## src/rtl/uart_reg_frame_rx.sv

```systemverilog
// Framed command receiver: decodes SOF/ADDR/payload/CSUM frames from a UART byte
// stream, writes addressed channel registers and queues a one-byte ACK/NAK reply.
module uart_reg_frame_rx #(
  parameter int          CHANNEL_COUNT  = 4,
  parameter int          BYTES_PER_CH   = 2,
  parameter int          TIMEOUT_CYCLES = 50000,
  parameter logic [7:0]  SOF_BYTE       = 8'hA5,
  parameter logic [7:0]  ACK_BYTE       = 8'h06,
  parameter logic [7:0]  NAK_BYTE       = 8'h15,
  parameter int          ERR_W          = 8
) (
  input  logic                                  clk,
  input  logic                                  rst_n,
  input  logic                                  ena,
  input  logic [7:0]                            rx_data,
  input  logic                                  rx_valid,
  output logic [CHANNEL_COUNT*8*BYTES_PER_CH-1:0] ch_data,
  output logic [CHANNEL_COUNT-1:0]              ch_update,
  output logic [7:0]                            tx_data,
  output logic                                  tx_valid,
  input  logic                                  tx_ready,
  output logic [ERR_W-1:0]                      err_count,
  output logic                                  resp_overrun
);

  localparam int W  = 8 * BYTES_PER_CH;
  localparam int TW = $clog2(TIMEOUT_CYCLES + 1);
  localparam int IW = (BYTES_PER_CH > 1) ? $clog2(BYTES_PER_CH) : 1;

  typedef enum logic [1:0] {IDLE, ADDR, DATA, CSUM} state_t;

  state_t        state;
  logic [7:0]    addr;
  logic [7:0]    csum;
  logic [IW-1:0] idx;
  logic [W-1:0]  shadow;
  logic [TW-1:0] tmo;

  logic          frame_end;
  logic          accept;
  logic          timeout_hit;
  logic          resp_req;
  logic [7:0]    resp_code;
  logic [31:0]   addr_ext;

  // Frame-completion, timeout and response-request decode for the current edge.
  always_comb begin
    addr_ext    = {24'h000000, addr};
    frame_end   = 1'b0;
    accept      = 1'b0;
    timeout_hit = 1'b0;
    if (ena && rx_valid && (state == CSUM)) begin
      frame_end = 1'b1;
      accept    = (rx_data == csum) && (addr_ext < CHANNEL_COUNT);
    end else begin
      frame_end = 1'b0;
    end
    if (ena && !rx_valid && (state != IDLE) && (tmo == TW'(TIMEOUT_CYCLES - 1))) begin
      timeout_hit = 1'b1;
    end else begin
      timeout_hit = 1'b0;
    end
    resp_req  = frame_end | timeout_hit;
    resp_code = accept ? ACK_BYTE : NAK_BYTE;
  end

  // Frame FSM, channel registers, timeout counter, statistics and response buffer.
  always_ff @(posedge clk or negedge rst_n) begin
    if (!rst_n) begin
      state        <= IDLE;
      addr         <= 8'h00;
      csum         <= 8'h00;
      idx          <= '0;
      shadow       <= '0;
      tmo          <= '0;
      ch_data      <= '0;
      ch_update    <= '0;
      tx_data      <= 8'h00;
      tx_valid     <= 1'b0;
      err_count    <= '0;
      resp_overrun <= 1'b0;
    end else if (ena) begin
      ch_update <= '0;
      case (state)
        IDLE: begin
          if (rx_valid && (rx_data == SOF_BYTE)) begin
            state <= ADDR;
          end
        end
        ADDR: begin
          if (rx_valid) begin
            addr  <= rx_data;
            csum  <= rx_data;
            idx   <= '0;
            state <= DATA;
          end
        end
        DATA: begin
          if (rx_valid) begin
            for (int b = 0; b < BYTES_PER_CH; b++) begin
              if (idx == IW'(b)) begin
                shadow[b*8 +: 8] <= rx_data;
              end
            end
            csum <= csum ^ rx_data;
            if (idx == IW'(BYTES_PER_CH - 1)) begin
              state <= CSUM;
            end else begin
              idx <= idx + IW'(1);
            end
          end
        end
        CSUM: begin
          if (rx_valid) begin
            state <= IDLE;
          end
        end
        default: state <= IDLE;
      endcase

      // Only the addressed channel is touched on an accepted frame.
      if (accept) begin
        for (int k = 0; k < CHANNEL_COUNT; k++) begin
          if (addr_ext == 32'(k)) begin
            ch_data[k*W +: W] <= shadow;
            ch_update[k]      <= 1'b1;
          end
        end
      end

      if (rx_valid || (state == IDLE) || timeout_hit) begin
        tmo <= '0;
      end else begin
        tmo <= tmo + TW'(1);
      end
      if (timeout_hit) begin
        state <= IDLE;
      end

      if (resp_req && !accept && (err_count != {ERR_W{1'b1}})) begin
        err_count <= err_count + ERR_W'(1);
      end

      // Depth-1 reply buffer; a transfer in the same cycle frees the slot.
      if (resp_req) begin
        if (!tx_valid || tx_ready) begin
          tx_valid <= 1'b1;
          tx_data  <= resp_code;
        end else begin
          resp_overrun <= 1'b1;
        end
      end else if (tx_valid && tx_ready) begin
        tx_valid <= 1'b0;
      end
    end else begin
      ch_update <= '0;
    end
  end

endmodule

```

## config.mk

```make
export PLATFORM = asap7
export DESIGN_NAME = uart_reg_frame_rx
export DESIGN_NICKNAME = d
export VERILOG_FILES = /design/src/rtl/uart_reg_frame_rx.sv
export SDC_FILE = /design/constraint.sdc
export NUM_CORES = 1
export LEC_CHECK = 0
export BUFFER_PORTS_ARGS = -buffer_cell BUFx2_ASAP7_75t_R
export CAP_MARGIN = 25
export CORE_MARGIN = 1.5
export CORE_UTILIZATION = 63
export CORNER = BC
export DETAILED_ROUTE_END_ITERATION = 16
export HOLD_SLACK_MARGIN = 12.0
export MAX_ROUTING_LAYER = M5
export PLACE_DENSITY = 0.87
export SLEW_MARGIN = 20
export SYNTH_ARGS = -nofsm -noshare
export SYNTH_HDL_FRONTEND = slang
export SYNTH_SLANG_ARGS = --single-unit
```

## constraint.sdc

```tcl
# times in ps, capacitances in fF
create_clock -name clk -period 580 [get_ports clk]
set_input_delay 116 -clock clk [delete_from_list [all_inputs] [get_ports clk]]
set_output_delay 116 -clock clk [all_outputs]
set_load 1 [all_outputs]
```

### After elaboration in Yosys (flattened, before gate mapping)

Cells that the tools add are included.

| word-level totals | value |
|---|---|
| register bits after elaboration | 137 |
| bits in latches | 0 |
| bits in writable memories | 0 |
| bits in read-only memories | 0 |
| output and inout port bits | 86 |
| word-level logic and storage cells | 104 |
| memories kept | 0 |

| cells by class | value |
|---|---|
| add/subtract/negate cells | 3 |
| multiply operators | 0 |
| divide/modulo/power cells | 0 |
| order comparisons | 1 |
| equal/unequal tests | 18 |
| shift operators | 0 |
| multiplexer cells | 28 |
| bitwise logic cells | 4 |
| reduce and logical (&&, ||, !) cells | 34 |

Operators with widths:

| operator | count |
|---|---|
| $logic_not 32->1 | 1 |
| $reduce_and 3->1 | 8 |
| $add 16x1->16 const B | 1 |
| $eq 16x16->1 const B | 1 |
| $eq 8x2->1 const B | 2 |
| $mux 16 | 1 |
| $mux 8 | 2 |
| $pmux 8 s2 | 1 |
| $ne 3x3->1 const B | 5 |
| $mux 1 | 13 |
| $mux 2 | 6 |
| $reduce_and 4->1 | 3 |
| $logic_and 1x1->1 | 10 |
| $add 8x1->8 const B | 1 |
| $eq 8x1->1 const B | 1 |
| $eq 8x8->1 | 1 |
| $eq 8x8->1 const B | 1 |
| $lt 8x3->1 const B | 1 |
| $mux 4 | 2 |
| $ne 8x8->1 const B | 1 |
| $pmux 2 s4 | 1 |
| $xor 8x8->8 | 1 |
| $reduce_and 6->1 | 1 |
| $reduce_bool 2->1 | 3 |
| other kinds (13) | 20 |

### Longest topological paths before layout

Gate-level depths: netlist of run 1.

| logic depth | value |
|---|---|
| depth in word-level cells | 9 |
| gate-level depth with buffers | 10 |
| mapped depth without buffers | 6 |

### Worst setup path after synthesis of run 1

Ideal clock, no wire load.

| path | value |
|---|---|
| kind | input to register |
| start | input port ena |
| end | register tmo[15] |
| setup time | 14.8 ps |
| data arrival time | 277.1 ps |
| required time | 565.2 ps |
| setup slack | 288.1 ps |
| stages on the path | 8 |
| buffers on the path | 2 |
| path through | BUFx6f > INVx2 > OR5x1 > OR2x2 > BUFx6f > OR3x2 > OAI21x1 > AND3x2 |

| on the way | value |
|---|---|
| longest elaborated chain between the ends | 6 |

RTL lines:

| element | line | source |
|---|---|---|
| start: declaration | 14 | `input logic ena,` |
| $logic_and 1x1->1 (3 in series) | 58 | `if (ena && !rx_valid && (state != IDLE) && (tmo == TW'(TIMEOUT_CYCLES - 1))) begin` |
| $mux 1 | 58 |  |
| $logic_or 1x1->1 | 131 | `if (rx_valid \|\| (state == IDLE) \|\| timeout_hit) begin` |
| $mux 16 | 131 |  |
| end signal: assignment | 134 | `tmo <= tmo + TW'(1);` |
| end: declaration | 37 | `logic [TW-1:0] tmo;` |

Several ways; a longest one is shown, not always the timed one.
A chain may end at the register's enable or synchronous reset.

### Final worst setup path of run 1

| path | value |
|---|---|
| start | input port rx_data[6] |
| end | register ch_data[42] |

| on the way | value |
|---|---|
| longest elaborated chain between the ends | 4 |

RTL lines:

| element | line | source |
|---|---|---|
| start: declaration | 15 | `input logic [7:0] rx_data,` |
| $eq 8x8->1 | 54 | `accept = (rx_data == csum) && (addr_ext < CHANNEL_COUNT);` |
| $logic_and 1x1->1 | 54 |  |
| $mux 1 | 52 | `if (ena && rx_valid && (state == CSUM)) begin` |
| $reduce_and 3->1 (no source line) | n/a |  |
| end signal: indexed assignment | 125 | `ch_data[k*W +: W] <= shadow;` |
| end: declaration | 17 | `output logic [CHANNEL_COUNT*8*BYTES_PER_CH-1:0] ch_data,` |

No other way between the ends.

==> results of run 1 <==
[power by group through the flow]
stage	logic, mW	clock network (mW)	registers (mW)
2_1_floorplan	0.260	0	0.354
3_3_place_gp	0.209	0	0.410
3_5_place_dp	0.216	0	0.411
4_1_cts	0.217	0.380	0.407
5_1_grt	0.228	0.391	0.411
6_report	0.218	0.378	0.407
[cell usage in the layout (no fill, tap or decap), drive strengths merged, types with 3 or more instances in the layout]
| cell | Yosys | routed |
|---|---|---|
| AND4 | 6 | 6 |
| OAI21 | 9 | 9 |
| OR3 | 15 | 15 |
| OR4 | 9 | 9 |
| XOR2 | 11 | 11 |
| DFFASRHQN | 132 | 132 |
| NOR2 | 40 | 40 |
| AND3 | 27 | 27 |
| TIELO | 1 | 4 |
| OA21 | 71 | 71 |
| TIEHI | 1 | 132 |
| OR2 | 5 | 5 |
| BUF | 49 | 120 |
| AOI21 | 4 | 4 |
| NAND2 | 83 | 83 |
| XNOR2 | 12 | 12 |
| INV | 97 | 106 |
| OA211 | 3 | 3 |
| AO21 | 33 | 33 |
| AND2 | 10 | 10 |
[worst max-delay path: cells and delay by family]
kind,cells,cell delay [ps]
AOI/OAI and AO/OA,1,17
xor gates and xnor gates,1,19
buffers and inverters,1,18
and+or+nand+nor,4,153
[state kept, by name, indices dropped and copies added, names as in the netlist]
| signal | flops |
|---|---|
| addr | 8 |
| tx_valid | 1 |
| shadow | 16 |
| err_count | 8 |
| tmo | 16 |
| ch_update | 4 |
| resp_overrun | 1 |
| state | 2 |
| csum | 8 |
| idx | 1 |
| ch_data | 64 |
| tx_data | 3 |
[area by class of cell]
cell class	instances	area share, %
clock inverters	9	0.686
flip-flops and latches	132	45.3
well taps	88	2.32
clock buffers	23	4.21
inverters	97	3.87
multi-input cells	347	31.4
repair buffers	97	6.87
tie cells	136	5.38
[metrics by stage]
stage | std cells | setup slack, ps | instance area, um^2
5_1_grt | 929 | 296 | 111
6_report | 929 | 298 | 111
3_3_place_gp | 895 | 249 | 104
3_5_place_dp | 897 | 246 | 105
4_1_cts | 929 | 304 | 111
2_1_floorplan | 761 | 288 | 99.6
[logic make-up after synthesis]
group / Yosys count / share of synthesized area, %
AO/OA/AOI/OAI: 122 / 13.2
AND/OR/NAND/NOR: 202 / 19.7
buffers and inverters: 146 / 9.53
other: 2 / 0.0933
flip-flops: 132 / 53.4
XOR/XNOR: 23 / 4.04
[how the worst max path moves through the flow]
stage,start,end,cells past startpoint
after floorplan,ena,tmo[15],8
after global placement,rx_data[4],ch_data[58],7
after detailed placement,rx_data[6],ch_data[61],7
after CTS,rx_data[4],ch_data[42],7
after global routing,rx_data[6],ch_data[42],7
final,rx_data[6],ch_data[42],7
[routing by layer]
layer  vias to the layer above  global-route usage, %
M1                        2213                      -
M2                        3299                   20.8
M3                         448                   20.1
M4                          63                   3.34
M5                           0                   2.98
M6                           0                      -
M7                           -                      -
==> results.json, run 1 <==
{
  "routed_wl_um": 1790,
  "ant_nets": 0,
  "crit_fanout": 16,
  "start_kind": "primary input",
  "die_w_um": 15.2,
  "core_area_um2": 144,
  "cts_buffers": 17,
  "clkLatencyLatePin_ps": 63,
  "yosys.cell_types.count": 37,
  "fin_skew_ps": 4.54,
  "fp.dieH_um": 15.2,
  "first_pass_iters": 4,
  "clock-sinks": 132,
  "crit_slowest_cell": "AND3x1",
  "post-cts-setup-buffer-count": 0,
  "antenna_cells": 0,
  "vias": 6023,
  "min_path_cells": 1,
  "cts.reportedPaths.clkPinSlew_ps": 12,
  "reg2reg_setup_slack_ps": 308,
  "slew-limit-headroom_pct": 44.8,
  "hold_buffers": 0,
  "peakVddDrop_uv": 2710,
  "worstSetupPathType": "in -> reg",
  "hold-path-endpoint": "tx_data[2]",
  "pwr-share-clk_pct": 37.7,
  "worst_pin_slew_ps": 177,
  "finish.utilization_pct": 76.6,
  "yosys.area.top_type": "DFFASRHQNx1",
  "nFillCells": 694,
  "max_freq_mhz": 3550,
  "ys_ff_latch": 132,
  "rr_endpoint": "ch_data[42]",
  "rows": 44,
  "multi_input_area_um2": 34.7,
  "floorplan.initialDensity_pct": 64.9,
  "hp-class": "reg -> reg",
  "synth.top_cell.area_share_pct": 53.4,
  "drv_slew": 0,
  "leakagePower_nw": 58.3,
  "sw_frac_of_total_pct": 33.4,
  "finalHoldViolCount": 0,
  "synthArstFlopShare_pct": 100,
  "period_minus_slack_ps": 282,
  "pin_count": 99,
  "pwr-share-comb_pct": 21.7,
  "routabilityCongestion": 0.616,
  "nets": 841,
  "tritoncts": "done",
  "dr_wl_m4_um": 204,
  "total_power_mw": 1.00,
  "status": "finished, final reports clean",
  "p_switching_mw": 0.335,
  "seqPwrFrac_pct": 40.6,
  "viasPerCell": 6.48,
  "grt_max_degree": 47,
  "fin_tns_setup_ps": 0,
  "wire_per_inst_um": 1.92,
  "period_share_pct": 48.6,
  "syn-instance-count": 627,
  "grt_pass1_wl_um": 2870,
  "clock_path_buffers": 2,
  "route.detailed.drc": 0,
  "cts_resized": 0,
  "grt_util_all_layers_pct": 12.6,
  "crit_top_cell": "AND3x1",
  "worstPathRequired_ps": 632,
  "wl_m3_um": 934,
  "place_hpwl_um": 1320,
  "clock-root-buffer": "BUFx4",
  "crit_arrival_ps": 334,
  "synth_top_flop_cell": "DFFASRHQNx1",
  "yosysWarnings": 1,
  "dr.max_layer_used": "M5",
  "area_growth_pct": 17.9,
  "seq_area_um2": 50.0,
  "synth_area_leaders": "DFFASRHQNx1, NAND2x1, OA21x2, INVx1, NOR2x1",
  "rr_startpoint": "state[1]",
  "hp-start": "tx_data[2]",
  "synthTopCellsByCount": "DFFASRHQNx1, INVx1, NAND2x1",
  "drtIter0Drc": 210,
  "synth_seq_area_share_pct": 53.4,
  "netlist_area_um2": 93.7,
  "finalSetupViolCount": 0,
  "internal_power_mw": 0.668,
  "cp_cell_sequence": "BUFx2 > XOR2x1 > AND3x1 > AND5x2 > AND3x1 > NAND2x1 > OA21x2",
  "synth_most_common_cell": "DFFASRHQNx1",
  "portBuffers": 94,
  "cp_slowest_stage_delay_ps": 69,
  "htree_levels": 4,
  "powerDensity_nw_per_um2": 9070,
  "grt_pass1_vias": 5706,
  "maxCapViolations": 0,
  "grt-ovfl-total": 0,
  "fp.dieArea_um2": 231,
  "drive_above_1_share_pct": 28.5,
  "crit_path_end_kind": "register",
  "wirelength_m2_um": 581,
  "rr_worst_depth": 6,
  "syn_area_per_cell_um2": 0.150,
  "rsz0062_at_grt": "false",
  "hold_ws_ps": 39.0
}
(Power assumes the default switching activity.)
==> inputs of run 2 (changes only) <==
CORE_UTILIZATION = 58   (was 63)
PLACE_DENSITY = 0.82   (was 0.87)
clock period = 273 ps   (was 580 ps; I/O delays follow)
==> run 2 against run 1 <==
Die area increased by 6.9%. Clock skew decreased by 0.15 ps. Setup slack got worse by 260 ps. Via count increased by 1.9%. First-iteration DRC count decreased by 12%. Count of clock-buffer cells in the layout unchanged. Register-to-register slack got worse by 270 ps. Highest routed layer unchanged.
==> results.json, run 2 (synthesized netlist as in run 1, its figures left out) <==
{
  "period_minus_slack_ps": 239,
  "crit_slowest_cell": "DFFASRHQNx1",
  "grt_max_degree": 52,
  "wire_per_inst_um": 1.89,
  "leakagePower_nw": 59.1,
  "maxCapViolations": 0,
  "grt_pass1_wl_um": 2910,
  "drv_slew": 0,
  "place_hpwl_um": 1300,
  "start_kind": "register",
  "cp_cell_sequence": "INVx2 > AND3x1 > AND5x2 > AND3x1 > BUFx3 > NAND2x1 > OA21x2",
  "crit_fanout": 16,
  "max_freq_mhz": 4180,
  "cp_slowest_stage_delay_ps": 61,
  "cp-startpoint": "state[0]",
  "pin_count": 99,
  "die_w_um": 15.7,
  "floorplan.initialDensity_pct": 59.5,
  "nets": 853,
  "cts_buffers": 17,
  "final_cell_mix": "DFFASRHQNx1, TIEHIx1, BUFx2, INVx1, NAND2x1",
  "period_share_pct": 87.7,
  "grt-ovfl-total": 0,
  "first_pass_iters": 4,
  "worstPathRequired_ps": 330,
  "tritoncts": "done",
  "rr_endpoint": "ch_data[27]",
  "fp.dieH_um": 15.7,
  "finalSetupViolCount": 0,
  "portBuffers": 94,
  "post-cts-setup-buffer-count": 0,
  "clock_path_buffers": 2,
  "fp.dieArea_um2": 247,
  "viasPerCell": 6.49,
  "clock-sinks": 132,
  "worst_pin_slew_ps": 108,
  "finalHoldViolCount": 0,
  "reg2reg_setup_slack_ps": 34,
  "status": "finished, final reports clean",
  "crit_arrival_ps": 296,
  "fin_skew_ps": 4.39,
  "route.detailed.drc": 0,
  "peakVddDrop_uv": 5870,
  "crit_end": "ch_data[27]",
  "vias": 6135,
  "crit_top_cell": "AND3x1",
  "core_area_um2": 158,
  "top_register": "ch_data",
  "rsz0062_at_grt": "false",
  "grt_util_all_layers_pct": 11.8,
  "hp-class": "in -> async",
  "htree_levels": 4,
  "post-place-ws_ps": 26.3,
  "powerDensity_nw_per_um2": 19100,
  "drtIter0Drc": 184,
  "clock-root-buffer": "BUFx4",
  "area_growth_pct": 18.7,
  "largest_register_ffs": 64,
  "rr_startpoint": "state[0]",
  "slew-limit-headroom_pct": 66.3,
  "cts.reportedPaths.clkPinSlew_ps": 12,
  "rows": 46,
  "routabilityCongestion": 0.627,
  "antenna_cells": 0,
  "final.setup.worst_slack_ps": 33.6,
  "grt_pass1_vias": 5841,
  "routed_wl_um": 1790,
  "worstSetupPathType": "reg -> reg",
  "rr_worst_depth": 7,
  "crit_path_end_kind": "register",
  "drive_above_1_share_pct": 29.5,
  "top_regs": "ch_data: 64 flops, shadow: 16 flops, tmo: 16 flops",
  "fin_tns_setup_ps": 0,
  "ant_nets": 0,
  "clkLatencyLatePin_ps": 63
}
-- run 2: changes by cell type in the layout (fill, tap and decap cells not counted) --
| cell | before | now |
|---|---|---|
| BUFx3 | 2 | 11 |
| BUFx2 | 93 | 96 |
| BUFx6f | 0 | 3 |
| BUFx16f | 2 | 0 |
| INVx4 | 3 | 1 |
| INVx5 | 2 | 4 |
| BUFx8 | 2 | 1 |
-- run 2: worst min path at each step --
| stage | start | end | slack, ps |
|---|---|---|---|
| after floorplan | tx_data[2] | tx_data[2] | 36 |
| after global placement | tx_data[2] | tx_data[2] | 37 |
| after detailed placement | tx_data[2] | tx_data[2] | 38 |
| after CTS | rx_data[6] | shadow[14] | 14 |
| after global routing | rx_data[6] | shadow[14] | 12 |
| final | rst_n | ch_data[26] | 13 |
-- run 2: cell type report --
class,count,area [um^2]
sequential,132,50.0
clock buffer,23,4.55
tap,92,2.68
multi-input combinational,347,34.7
inverter,97,4.27
clock inverter,9,0.787
tie,136,5.95
timing repair buffer,109,8.33
fill,770,46.3
-- run 2: repair_timing --
item | 4_1_cts | 5_1_grt
endpoints found under the hold margin | 36 | 0
setup endpoints to repair | 0 | 0
hold buffers | 2 | 0
resized for setup | 0 | 0
-- run 2: through the flow --
stage          hold slack, ps  utilization, %  std cells  instance area (um^2)  power, mW
2_1_floorplan            36.0               -        761                  99.6       1.30
3_3_place_gp             37.4            67.1        911                   106       1.32
3_5_place_dp             37.6            67.1        911                   106       1.33
4_1_cts                  13.7            70.6        945                   111       2.13
5_1_grt                  12.1            70.6        945                   111       2.18
6_report                 12.7            70.6        945                   111       2.13
-- run 2: critical path, delay by kind of cell, from the launching register on --
family	cells	cell delay [ps]
simple gates	4	100
compound gates	1	15
flops	1	61
buf+inv	2	49
-- run 2: power by group --
group / leakage (nW) / internal, mW / switching (mW) / total [mW]
Clock: 4.90 / 0.485 / 0.310 / 0.794
Sequential: 14.1 / 0.679 / 0.179 / 0.858
Combinational: 40.1 / 0.247 / 0.226 / 0.473
Total: 59.1 / 1.41 / 0.714 / 2.13
-- run 2: routing by layer --
| metal | track usage (%) | routed length [um] | up-vias |
|---|---|---|---|
| M7 | - | 0 | - |
| M6 | - | 0 | 0 |
| M5 | 3.07 | 72 | 0 |
| M4 | 2.94 | 191 | 76 |
| M3 | 18.7 | 921 | 407 |
| M2 | 19.7 | 605 | 3416 |
| M1 | - | - | 2236 |
